**config.mk**
```make
export PLATFORM = ihp-sg13g2
export DESIGN_NAME = alu_exec_stage_flat
export DESIGN_NICKNAME = d
export VERILOG_FILES = /design/src/rtl/alu_exec_if.sv /design/src/rtl/alu_exec_stage.sv /design/src/flat_wrapper.sv
export SDC_FILE = /design/constraint.sdc
export NUM_CORES = 1
export LEC_CHECK = 0
export BUFFER_PORTS_ARGS = -buffer_cell sg13g2_buf_2
export CORE_MARGIN = 25
export CORE_UTILIZATION = 63
export CTS_BUF_LIST = sg13g2_buf_8
export DETAILED_ROUTE_END_ITERATION = 16
export PLACE_DENSITY = 0.84
export REMOVE_ABC_BUFFERS = 1
export SYNTH_ARGS = -nofsm -noshare
export SYNTH_HDL_FRONTEND = slang
export SYNTH_SLANG_ARGS = --single-unit
```
**constraint.sdc**
```tcl
create_clock -name clk -period 3.2 [get_ports clk]
set_input_delay 0 -clock clk [delete_from_list [all_inputs] [get_ports clk]]
set_output_delay 0 -clock clk [all_outputs]
set_load 0.005 [all_outputs]
```
**src/rtl/alu_exec_if.sv**
```systemverilog
`default_nettype none
// ============================================================================
// Module   : alu_exec_if
// Brief    : Upstream/downstream valid-ready bundle for the ALU execute stage.
// Revision : 1.0  initial release
// ============================================================================
interface alu_exec_if #(
    parameter int XLEN = 64
);
    logic            in_valid;
    logic            in_ready;
    logic [3:0]      alu_ctrl;
    logic [XLEN-1:0] op_a;
    logic [XLEN-1:0] op_b;
    logic [4:0]      rd;
    logic            flush;
    logic            out_valid;
    logic            out_ready;
    logic [XLEN-1:0] out_result;
    logic            out_zero;
    logic [4:0]      out_rd;
    logic            out_illegal;

    // master: the ID/EX driver and EX/MEM consumer; slave: the execute stage
    modport master (
        output in_valid, alu_ctrl, op_a, op_b, rd, flush, out_ready,
        input  in_ready, out_valid, out_result, out_zero, out_rd, out_illegal
    );

    modport slave (
        input  in_valid, alu_ctrl, op_a, op_b, rd, flush, out_ready,
        output in_ready, out_valid, out_result, out_zero, out_rd, out_illegal
    );
endinterface
`default_nettype wire

```
**src/rtl/alu_exec_stage.sv**
```systemverilog
`default_nettype none
// ============================================================================
// Module   : alu_exec_stage
// Brief    : 64-bit execute-stage ALU feeding a 2-entry valid/ready buffer.
// Revision : 1.0  initial release
// ============================================================================
module alu_exec_stage #(
    parameter int XLEN = 64
) (
    input  wire logic   clk,
    input  wire logic   rst_n,
    alu_exec_if.slave   bus
);
    localparam logic [3:0] c_OP_AND = 4'b0000;
    localparam logic [3:0] c_OP_OR  = 4'b0001;
    localparam logic [3:0] c_OP_ADD = 4'b0010;
    localparam logic [3:0] c_OP_SUB = 4'b0110;
    localparam logic [3:0] c_OP_SLT = 4'b0111;
    localparam logic [3:0] c_OP_NOR = 4'b1100;

    logic [XLEN-1:0] w_result;
    logic            w_illegal;
    logic            w_zero;
    logic            w_push;
    logic            w_pop;

    logic [XLEN-1:0] r_res  [2];
    logic [4:0]      r_rd   [2];
    logic [1:0]      r_zero;
    logic [1:0]      r_ill;
    logic [1:0]      r_count;
    logic            r_wptr;
    logic            r_rptr;

    always_comb begin
        w_result  = '0;
        w_illegal = 1'b0;
        case (bus.alu_ctrl)
            c_OP_AND: w_result = bus.op_a & bus.op_b;
            c_OP_OR:  w_result = bus.op_a | bus.op_b;
            c_OP_ADD: w_result = bus.op_a + bus.op_b;
            c_OP_SUB: w_result = bus.op_a - bus.op_b;
            c_OP_SLT: w_result = {{(XLEN-1){1'b0}}, ($signed(bus.op_a) < $signed(bus.op_b))};
            c_OP_NOR: w_result = ~(bus.op_a | bus.op_b);
            default:  w_illegal = 1'b1;
        endcase
    end

    assign w_zero = (w_result == '0);

    // Ready is a function of registered occupancy only, so no combinational
    // path exists from out_ready back to in_ready.
    assign bus.in_ready  = (r_count != 2'd2);
    assign bus.out_valid = (r_count != 2'd0);
    assign w_push        = bus.in_valid  & bus.in_ready  & ~bus.flush;
    assign w_pop         = bus.out_valid & bus.out_ready & ~bus.flush;

    assign bus.out_result  = r_res[r_rptr];
    assign bus.out_rd      = r_rd[r_rptr];
    assign bus.out_zero    = r_zero[r_rptr];
    assign bus.out_illegal = r_ill[r_rptr];

    always_ff @(posedge clk or negedge rst_n) begin
        if (!rst_n) begin
            r_count <= 2'd0;
            r_wptr  <= 1'b0;
            r_rptr  <= 1'b0;
            r_zero  <= 2'b00;
            r_ill   <= 2'b00;
            for (int i = 0; i < 2; i++) begin
                r_res[i] <= '0;
                r_rd[i]  <= '0;
            end
        end else if (bus.flush) begin
            r_count <= 2'd0;
            r_wptr  <= 1'b0;
            r_rptr  <= 1'b0;
        end else begin
            if (w_push) begin
                r_res[r_wptr]  <= w_result;
                r_rd[r_wptr]   <= bus.rd;
                r_zero[r_wptr] <= w_zero;
                r_ill[r_wptr]  <= w_illegal;
                r_wptr         <= ~r_wptr;
            end
            if (w_pop) begin
                r_rptr <= ~r_rptr;
            end
            case ({w_push, w_pop})
                2'b10:   r_count <= r_count + 2'd1;
                2'b01:   r_count <= r_count - 2'd1;
                default: r_count <= r_count;
            endcase
        end
    end
endmodule
`default_nettype wire

```
**src/flat_wrapper.sv**
```systemverilog
// flat-port wrapper written by rule: the top's interface ports become plain ports
module alu_exec_stage_flat 
#(
    parameter int XLEN = 64
)
  (clk, rst_n, bus_in_valid, bus_alu_ctrl, bus_op_a, bus_op_b, bus_rd, bus_flush, bus_out_ready, bus_in_ready, bus_out_valid, bus_out_result, bus_out_zero, bus_out_rd, bus_out_illegal);
  alu_exec_if #(.XLEN(XLEN)) bus_i ();
  input  wire logic clk;
  input  wire logic rst_n;
  input wire logic [$bits(bus_i.in_valid)-1:0] bus_in_valid;
  input wire logic [$bits(bus_i.alu_ctrl)-1:0] bus_alu_ctrl;
  input wire logic [$bits(bus_i.op_a)-1:0] bus_op_a;
  input wire logic [$bits(bus_i.op_b)-1:0] bus_op_b;
  input wire logic [$bits(bus_i.rd)-1:0] bus_rd;
  input wire logic [$bits(bus_i.flush)-1:0] bus_flush;
  input wire logic [$bits(bus_i.out_ready)-1:0] bus_out_ready;
  output wire logic [$bits(bus_i.in_ready)-1:0] bus_in_ready;
  output wire logic [$bits(bus_i.out_valid)-1:0] bus_out_valid;
  output wire logic [$bits(bus_i.out_result)-1:0] bus_out_result;
  output wire logic [$bits(bus_i.out_zero)-1:0] bus_out_zero;
  output wire logic [$bits(bus_i.out_rd)-1:0] bus_out_rd;
  output wire logic [$bits(bus_i.out_illegal)-1:0] bus_out_illegal;
  assign bus_i.in_valid = bus_in_valid;
  assign bus_i.alu_ctrl = bus_alu_ctrl;
  assign bus_i.op_a = bus_op_a;
  assign bus_i.op_b = bus_op_b;
  assign bus_i.rd = bus_rd;
  assign bus_i.flush = bus_flush;
  assign bus_i.out_ready = bus_out_ready;
  assign bus_in_ready = bus_i.in_ready;
  assign bus_out_valid = bus_i.out_valid;
  assign bus_out_result = bus_i.out_result;
  assign bus_out_zero = bus_i.out_zero;
  assign bus_out_rd = bus_i.out_rd;
  assign bus_out_illegal = bus_i.out_illegal;
  alu_exec_stage #(.XLEN(XLEN)) u_core (.clk(clk), .rst_n(rst_n), .bus(bus_i));
endmodule
```
==> results.cfg, run 1 <==
[power]
leakage_nw = 1258
switching_power_mw = 2.011
seqPwrFrac_pct = 44.7
combPwrFrac_pct = 29.6
intPower_mw = 4.958
ir_drop_v = 0.005047
p_per_area_nw_per_um2 = 188.7
swShare_pct = 28.85
clkPwrFrac_pct = 25.7
p_total_mw = 6.970

[logic_synthesis]
synth_cell_types = 43
synth-seq-cells = 146
synth_warnings = 1
netlist_instances = 2877
ys_seq_area_share_pct = 20.57
syn-cell-area_sq_um = 34770
synth_top_flop_cell = dfrbpq_1
synth.avg_cell_area_sq_um = 12.08

[critical_path]
r2r_setup_slack_ps = 1200
crit_path_start_kind = primary input
critPathCapture = u_core.r_zero[0]
crit_required_ps = 3380
r2r_cells = 8
r2r-start = u_core.r_count[1]
rr_endpoint = u_core.r_zero[0]
criticalPathCategory = primary input to register
crit_path_end_kind = register
crit_fanout = 6
worstSetupStartpoint = bus_op_b[11]
arrival_ps = 3290

[layout]
diodes = 0
multi_input_area_sq_um = 22980
fillers = 2846
layout-drive-gt1-share_pct = 10.24
num-nets-final = 3315
post-route-util_pct = 68.41
ff_latch_area_sq_um = 7152
area_growth_pct = 6.268

[job]
maxCapViolations = 0

[floorplan]
n_tap_cell = 0
num_rows = 61
die_h_um = 284.9
io_pins = 215
die_area_sq_um = 81180
fp.coreArea_sq_um = 54010
die_x_um = 284.9
start_util_pct = 64.37

[routing]
avgViaCountPerCell = 7.255
drc = 0
wl_per_cell_um = 31.33
wl_metal4_mm = 11.91
metal3WireLength_mm = 43.56
wirelength_mm = 99.79
wl_metal2_mm = 43.75
ant_nets = 0
vias = 23108
dr.pass1.iters = 6
first_iter_violations = 2367

[clocking]
clkLatencyLatePin_ps = 310
clk_pin_slew_worst_paths_ps = 30
clock-sinks = 146
cts_max_level = 5
cts-buffers-inserted = 49
cts-root-buf = buf_8
cts_max_path_buffers = 3
post_cts_resized = 0
cts_tree = built

[sta]
max_freq_mhz = 321.1
max_slew_margin_pct = 74.57
fin_crit_sh_pct = 97.31
finClkSkew_ps = 11.06
slew_violations = 0
tightest_slew_ps = 637.7
hold_slack_ps = 58.35
drv_fanout = 1
rsz0062_at_grt = false
hold_viol_final = 0
min_period_ps = 3114
setup_violations = 0

[grt]
grt_usage_pct = 15.55
grt_pass1_vias = 21493
overflow = 0
grt_first_pass_wirelength_mm = 149.9
antenna_found_initial = 0
grt_max_degree = 17

[run_status]
violations = max-fanout violations
status = finished, violations left

[min_path]
min_path_type = primary input to register

[placed_design]
port-buffer-count = 214
dp_hpwl_mm = 81.94
gp_congestion = 0.6032
[through the flow]
step,cells,TNS (ps),setup slack [ps],area (sq um)
3_3_place_gp,3105,-204.6,-104.4,35480
5_1_grt,3185,0,6.646,36950
2_1_floorplan,2505,0,243.6,30710
6_report,3185,0,86.17,36950
4_1_cts,3179,0,195.8,36890
3_5_place_dp,3105,-261.6,-131.6,35480
[layer usage]
layer	vias up	track usage (%)	part of all wire, %
Metal1	10734	-	-
Metal2	10548	37.03	44
Metal3	1766	24.44	44
Metal4	60	2.077	12
Metal5	-	0.1186	0.58
[power by group through the flow]
stage | combinational [mW] | sequential, mW | clock (mW)
2_1_floorplan | 1.15 | 3.09 | 0
3_3_place_gp | 1.90 | 3.10 | 0
3_5_place_dp | 1.97 | 3.13 | 0
6_report | 2.06 | 3.12 | 1.79
5_1_grt | 2.23 | 3.14 | 1.88
4_1_cts | 2.00 | 3.11 | 1.78
[what timing repair did]
item / 4_1_cts / 5_1_grt
hold endpoints to repair: 19 / 0
setup buffers: 0 / 6
hold buffers: 11 / 0
setup endpoints to repair: 0 / 2
[worst min path at each step]
stage / from / endpoint / slack (ps) / depth (start not counted)
5_1_grt: bus_alu_ctrl[3] / u_core.r_ill[0] / 50 / 3
3_3_place_gp: bus_flush / u_core.r_count[0] / 170 / 2
2_1_floorplan: bus_flush / u_core.r_count[0] / 50 / 1
6_report: bus_out_ready / u_core.r_count[1] / 60 / 4
3_5_place_dp: bus_flush / u_core.r_rptr / 180 / 2
4_1_cts: bus_out_ready / u_core.r_count[1] / 10 / 4
[cells in the mapped netlist, types with 43 or more instances]
cell	number	area [sq um]
a21o_1	58	736.6
a21oi_1	182	1651
a221oi_1	106	1539
a22oi_1	82	889.6
and2_1	78	707.6
buf_1	207	1502
buf_2	74	671.3
buf_4	48	696.7
dfrbpq_1	146	7152
inv_1	102	555.2
mux2_1	134	2431
nand2_1	320	2322
nand2b_1	98	889.1
nand3_1	87	789.3
nor2_1	234	1698
nor2b_1	60	544.3
nor3_1	96	870.9
nor4_1	43	468.1
o21ai_1	364	3302
or2_1	44	399.2
xnor2_1	50	725.8
[critical path, cell delays in order]
cell	delay [ps]
buf_2	90
buf_1	100
nor2_1	130
nor3_1	80
a21o_1	130
a221oi_1	280
a21o_1	230
nand3_1	260
buf_1	150
a221oi_1	260
nor2_1	110
and3_1	110
nor4_1	280
nor2b_1	170
nand4_1	170
nor4_1	200
nand4_1	230
or4_1	230
o21ai_1	90
[cells in the final DEF, fill, tap and decap left out, types with 3 or more instances in the layout]
| cell | instances |
|---|---|
| buf_1 | 376 |
| nand3b_1 | 14 |
| buf_8 | 49 |
| a21oi_1 | 182 |
| inv_1 | 116 |
| and2_1 | 78 |
| nand4_1 | 40 |
| or3_1 | 24 |
| or4_1 | 7 |
| a22oi_1 | 82 |
| nand2_1 | 320 |
| or2_2 | 3 |
| nand3_1 | 87 |
| nand2b_1 | 98 |
| nor2b_1 | 60 |
| nor2_2 | 3 |
| nor4_1 | 43 |
| buf_2 | 228 |
| and4_1 | 27 |
| o21ai_1 | 364 |
| a21oi_2 | 12 |
| and3_1 | 27 |
| xnor2_1 | 50 |
| a21o_1 | 58 |
| nor3_1 | 96 |
| mux2_2 | 5 |
| a221oi_1 | 106 |
| mux2_1 | 134 |
| dfrbpq_1 | 146 |
| or2_1 | 44 |
| nor4_2 | 12 |
| dlygate4sd3_1 | 11 |
| nor3_2 | 3 |
| xor2_1 | 35 |
| nor2_1 | 234 |
[kinds of logic (layout without fill, tap and decap cells)]
| family | Yosys count | count (layout) | synth area share, % |
|---|---|---|---|
| buffers and inverters | 476 | 784 | 13.33 |
| xor gates and xnor gates | 85 | 85 | 3.549 |
| DFF | 146 | 146 | 20.57 |
| AOI/OAI and AO/OA | 805 | 805 | 23.89 |
| and+or+nand+nor | 1226 | 1226 | 31.37 |
| muxes | 139 | 139 | 7.281 |
[final cells by class]
| class | instances | share of cell area [%] |
|---|---|---|
| multi-input cells | 2255 | 62.20 |
| clock inverters | 14 | 0.2063 |
| inverters | 104 | 1.562 |
| flip-flops and latches | 146 | 19.36 |
| clock buffers | 49 | 3.128 |
| repair buffers | 617 | 13.55 |
[registers in the layout, summed over array words and instances (netlist names)]
register	count
u_core.r_rd	10
u_core.r_res	128
u_core.r_wptr	1
u_core.r_zero	2
u_core.r_count	2
u_core.r_ill	2
u_core.r_rptr	1
No activity file was read; power rests on OpenSTA's default activity.
==> inputs of run 2 (changes only) <==
--- a/config.mk
+++ b/config.mk
@@ -6,5 +6,5 @@
 export NUM_CORES = 1
 export LEC_CHECK = 0
-export BUFFER_PORTS_ARGS = -buffer_cell sg13g2_buf_2
+export BUFFER_PORTS_ARGS = -buffer_cell sg13g2_buf_1
 export CORE_MARGIN = 25
 export CORE_UTILIZATION = 63
==> constraint.sdc (replaced) <==
create_clock -name clk -period 3.2 [get_ports clk]
set_input_delay 0.48 -clock clk [delete_from_list [all_inputs] [get_ports clk]]
set_output_delay 0.48 -clock clk [all_outputs]
set_load 0.005 [all_outputs]
==> run 2 against run 1 <==
  * The flow finishes with violations (max-fanout violations, negative setup slack)
  * Sequential power is essentially flat
  * Routed wire length grew 22%
  * Sequential cell count is the same
  * Register-to-register slack gained 150 ps
  * Clock power is essentially flat
  * First-iteration DRC count grew 61%
  * Cell area grew 15%
  * Maximum frequency shrank 11%
  * Critical path depth grew 4
  * Utilization grew 10 points
  * Critical endpoint is now u_core.r_zero[1]
  * Highest routed layer unchanged
==> results.cfg, run 2 (synthesis gave the netlist of run 1 again) <==
[placed_design]
gp_congestion = 0.6175
port-buffer-count = 214
place_inst = 3675
dp_hpwl_mm = 89.34
pre_cts_slack_ps = -501.7

[layout]
num-nets-final = 4009
instances_no_fill = 3879
regMostFlops = u_core.r_res
reg.largest.list = u_core.r_res (128), u_core.r_rd (10)
mostFrequentLayoutCells = 1148 x buf_1, 364 x o21ai_1, 317 x nand2_1, 233 x nor2_1, 172 x a21oi_1
diodes = 0
layout_commonest_cell = buf_1
layout-drive-gt1-share_pct = 7.811
largest_reg_flops = 128
area_growth_pct = 22.14
fillers = 2092

[sta]
drv_fanout = 1
finClkSkew_ps = 16.98
max_freq_mhz = 286.0
slew_violations = 0
fin_crit_sh_pct = 109.3
rsz0062_at_grt = true
min_period_ps = 3497
hold_viol_final = 0
max_slew_margin_pct = 79.04
setup_violations = 11
tightest_slew_ps = 525.7
setup_ws_ps = -296.9
tns_ps = -1222

[floorplan]
die_x_um = 284.9
n_tap_cell = 0
die_h_um = 284.9
start_util_pct = 64.37
num_rows = 61
io_pins = 215
die_area_sq_um = 81180
fp.coreArea_sq_um = 54010

[power]
combPwrFrac_pct = 33.4
seqPwrFrac_pct = 42.3
intPower_mw = 5.138
clkPwrFrac_pct = 24.4
p_per_area_nw_per_um2 = 174.7
p_total_mw = 7.420
swShare_pct = 30.74
switching_power_mw = 2.281
leakage_nw = 1066
ir_drop_v = 0.003666

[clocking]
holdBufCountCts = 0
cts_max_level = 5
clk_pin_slew_worst_paths_ps = 30
cts_tree = built
clkLatencyLatePin_ps = 320
cts_max_path_buffers = 3
cts-root-buf = buf_8
cts-buffers-inserted = 49
clock-sinks = 146

[grt]
grt_first_pass_wirelength_mm = 176.7
antenna_found_initial = 0
grt_pass1_vias = 25375
overflow = 0
grt_max_degree = 17
grt_usage_pct = 18.34

[critical_path]
crit_path_top_delay_cell = nand4_1
criticalPathCategory = primary input to register
arrival_ps = 3670
crit_fanout = 4
critPathTopFamily = simple AND/OR/NAND/NOR gates
crit_required_ps = 3380
crit_path_start_kind = primary input
worstPathCellList = buf_2 > nor2b_2 > buf_1 > a221oi_1 > a21oi_1 > nand3_1 > a221oi_1 > buf_2 > buf_8 > o21ai_1 > buf_2 > buf_1 > nor3_2 > nor3_2 > nor4_2 > buf_2 > and4_1 > and4_2 > nand4_1 > nor4_1 > nand4_1 > or4_1 > o21ai_1
worst-path-buf-inv = 7
critPathMaxStageDelay_ps = 230
critical_path.most_common_cell = buf_2
crit_path_end_kind = register

[routing]
drc = 0
ant_nets = 0
avgViaCountPerCell = 7.280
vias = 28241
dr.pass1.iters = 6
wl_per_cell_um = 31.45
wirelength_mm = 122.0
first_iter_violations = 3802

[run_status]
status = finished, violations left
violations = max-fanout violations, negative setup slack

[job]
maxCapViolations = 0

[min_path]
min_path_type = register to register
[run 2: cell types whose count changed in the layout (fill, tap and decap cells not counted), moves of 6 or more]
cell	delta
a21oi_1	-10
a21oi_2	+10
buf_1	+772
buf_2	-99
buf_4	+13
buf_8	+15
dlygate4sd3_1	-11
nor3_1	-6
nor3_2	+6
nor4_1	-12
nor4_2	+12
[run 2: worst register-to-register path: cells and delay by family, from the launching register on]
| family | cells | stage delay [ps] |
|---|---|---|
| flops | 1 | 210 |
| compound gates | 1 | 60 |
| simple gates | 5 | 530 |
| buf+inv | 5 | 900 |
[run 2: final cells by class]
cell class	instances	area (sq um)	area share (%)
clock buffer	49	1156	2.722
sequential	146	7152	16.84
clock inverter	14	76.20	0.1794
multi-input combinational	2255	23250	54.74
inverter	104	580.6	1.367
timing repair buffer	1311	10260	24.15
[run 2: timing repair]
item	in CTS	in global routing
setup buffers	114	59
endpoints found under the setup margin	6	16
gates resized for setup	62	38
pin swaps	93	94
[run 2: stage by stage]
step / util, % / cell area [sq um] / hold slack (ps)
CTS: 77.74 / 41990 / 283.4
global route: 78.62 / 42470 / 299.2
detailed placement: 73.31 / 39600 / 276.3
finish: 78.62 / 42470 / 283.2
global placement: 73.31 / 39600 / 270.4
floorplan: - / 30710 / 262.2
[run 2: final timing paths]
check | end | cells after the start | slack, ps | startpoint
min in group asynchronous | u_core.r_res[69] | 1 | 500 | rst_n
max in group asynchronous | u_core.r_res[36] | 5 | 1780 | rst_n
worst min-delay path | u_core.r_res[90] | 2 | 280 | u_core.r_res[90]
worst max register to register | u_core.r_res[96] | 11 | 1350 | u_core.r_count[1]
worst min register to register | u_core.r_res[90] | 2 | 280 | u_core.r_res[90]
worst max-delay path | u_core.r_zero[1] | 23 | -300 | bus_op_b[0]
[run 2: power by group through the flow]
stage                     clock (mW)  sequential, mW  combinational, mW
final                           1.81            3.14               2.48
after global routing            1.87            3.15               2.63
after CTS                       1.77            3.11               2.28
after detailed placement           0            3.13               2.16
after global placement             0            3.10               2.07
after floorplan                    0            3.09               1.15
[run 2: metal layers]
| layer | global-route usage (%) | part of all wire, % | vias up | wire length (um) |
|---|---|---|---|---|
| Metal1 | - | - | 12148 | - |
| Metal2 | 42.58 | 38 | 12410 | 46360 |
| Metal3 | 27.00 | 40 | 3401 | 48920 |
| Metal4 | 5.720 | 20 | 282 | 24770 |
| Metal5 | 0.2499 | 1.6 | - | 1932 |
==> inputs of run 3 (changes only) <==
- CORE_ASPECT_RATIO: not set -> 0.8
- CORE_UTILIZATION: 63 -> 30
- PLACE_DENSITY: 0.84 -> not set
- clock period: 3.2 -> 3.8 ns (I/O delays scaled with it)
==> run 3 against run 2 <==
  * The run ends with max-fanout violations unresolved
  * Die area increased by 88%
  * Combinational power decreased by 28%
  * Sequential power decreased by 17%
==> results.cfg, run 3 (synthesis gave the netlist of run 1 again) <==
[routing]
avgViaCountPerCell = 6.623
drc = 0
vias = 22877
ant_nets = 0
wl_per_cell_um = 32.23
first_iter_violations = 1933
dr.pass1.iters = 5
wirelength_mm = 111.3

[run_status]
violations = max-fanout violations
status = finished, violations left

[clocking]
cts-root-buf = buf_8
clk_pin_slew_worst_paths_ps = 30
clkLatencyLatePin_ps = 340
holdBufCountCts = 0
cts-buffers-inserted = 49
cts_max_level = 5
clock-sinks = 146
cts_tree = built
cts_max_path_buffers = 3

[critical_path]
crit_required_ps = 4010
crit_fanout = 8
worst-path-buf-inv = 5
crit_path_start_kind = primary input
critPathTopFamily = simple AND/OR/NAND/NOR gates
crit_path_end_kind = register
criticalPathCategory = primary input to register
crit_path_top_delay_cell = nand4_1
worstPathCellList = buf_1 > buf_1 > xnor2_1 > nand4_1 > nor3_1 > nand4_1 > nor3_2 > nor4_2 > buf_2 > a221oi_1 > or3_1 > buf_1 > nand3_1 > o21ai_1 > mux2_1 > o21ai_1 > nor3_1 > nand4_1 > buf_2 > or4_1 > o21ai_1
critPathMaxStageDelay_ps = 270
arrival_ps = 3820

[floorplan]
start_util_pct = 30.24
io_pins = 215
die_x_um = 430.6
n_tap_cell = 0
num_rows = 80
fp.coreArea_sq_um = 115000
die_area_sq_um = 152600
die_h_um = 354.5

[placed_design]
port-buffer-count = 214
gp_congestion = 0.5724
dp_hpwl_mm = 94.54
place_area_sq_um = 37320
pre_cts_slack_ps = -222.4

[sta]
setup_violations = 0
rsz0062_at_grt = false
tightest_slew_ps = 731.3
tns_ps = 0
slew_violations = 0
hold_viol_final = 0
drv_fanout = 1
max_freq_mhz = 277.1
setup_ws_ps = 191.2
fin_crit_sh_pct = 94.97
max_slew_margin_pct = 70.84
finClkSkew_ps = 11.50
min_period_ps = 3609

[power]
p_per_area_nw_per_um2 = 153.2
intPower_mw = 4.194
ir_drop_v = 0.007787
clkPwrFrac_pct = 25.9
combPwrFrac_pct = 30.0
leakage_nw = 4892
swShare_pct = 29.08
seqPwrFrac_pct = 44.1
switching_power_mw = 1.722

[grt]
grt_usage_pct = 9.182
grt_pass1_vias = 22442
antenna_found_initial = 0
overflow = 0
grt_first_pass_wirelength_mm = 161.4
grt_max_degree = 17

[layout]
reg.largest.list = u_core.r_res (128), u_core.r_rd (10)
fin_area_sq_um = 38630
largest_reg_flops = 128
regMostFlops = u_core.r_res
area_growth_pct = 11.12
layout_commonest_cell = buf_1
diodes = 0
layout-drive-gt1-share_pct = 5.153
num-nets-final = 3584
mostFrequentLayoutCells = 806 x buf_1, 364 x o21ai_1, 320 x nand2_1, 234 x nor2_1, 182 x a21oi_1

[min_path]
min_path_type = register to register

[job]
maxCapViolations = 0
## run 3: cell types whose count changed in the layout (fill, tap and decap cells not counted), sizes merged
cell,before,now
buf,1360,935
## run 3: final timing paths
kind	slack, ps	end	cells after the start	startpoint
worst max-delay path	190	u_core.r_zero[0]	21	bus_op_a[32]
worst min-delay path	280	u_core.r_res[62]	2	u_core.r_res[62]
worst max register to register	1970	u_core.r_res[87]	9	u_core.r_count[1]
worst min register to register	280	u_core.r_res[62]	2	u_core.r_res[62]
max in group asynchronous	2310	u_core.r_res[35]	4	rst_n
min in group asynchronous	830	u_core.r_res[41]	2	rst_n
## run 3: timing repair
item,in CTS,in global routing
endpoints found under the setup margin,0,2
resized for setup,0,3
setup buffers,0,8
## run 3: through the flow
| stage | hold WS, ps | utilization, % | cells | power [mW] |
|---|---|---|---|---|
| 3_3_place_gp | 271.2 | 32.46 | 3383 | 4.340 |
| 5_1_grt | 291.5 | 33.61 | 3454 | 6.210 |
| 6_report | 276.9 | 33.61 | 3454 | 5.920 |
| 3_5_place_dp | 275.3 | 32.46 | 3383 | 4.367 |
| 2_1_floorplan | 262.2 | - | 2505 | 3.569 |
| 4_1_cts | 282.2 | 33.53 | 3446 | 5.902 |
## run 3: cell type report
class / instances / area (sq um)
fill: 7882 / 76330
timing repair buffer: 886 / 6675
clock inverter: 14 / 76.20
multi-input combinational: 2255 / 23000
clock buffer: 49 / 1156
sequential: 146 / 7152
inverter: 104 / 577.0
## run 3: layer usage
metal   wire, um  global-route usage, %
Metal3     56830                  17.38
Metal5       404                0.02232
Metal2     47570                  19.00
Metal4      6531                 0.3998
## run 3: power groups by stage
stage | Combinational [mW] | Sequential [mW] | Clock, mW
2_1_floorplan | 0.965 | 2.60 | 0
6_report | 1.78 | 2.61 | 1.53
5_1_grt | 1.95 | 2.63 | 1.63
3_5_place_dp | 1.74 | 2.63 | 0
3_3_place_gp | 1.72 | 2.62 | 0
4_1_cts | 1.75 | 2.61 | 1.54
## run 3: tightest hold or removal path, cell delays in order, from the launching register on
cell and delay, ps:
dfrbpq_1 170, nand2_1 30, o21ai_1 40
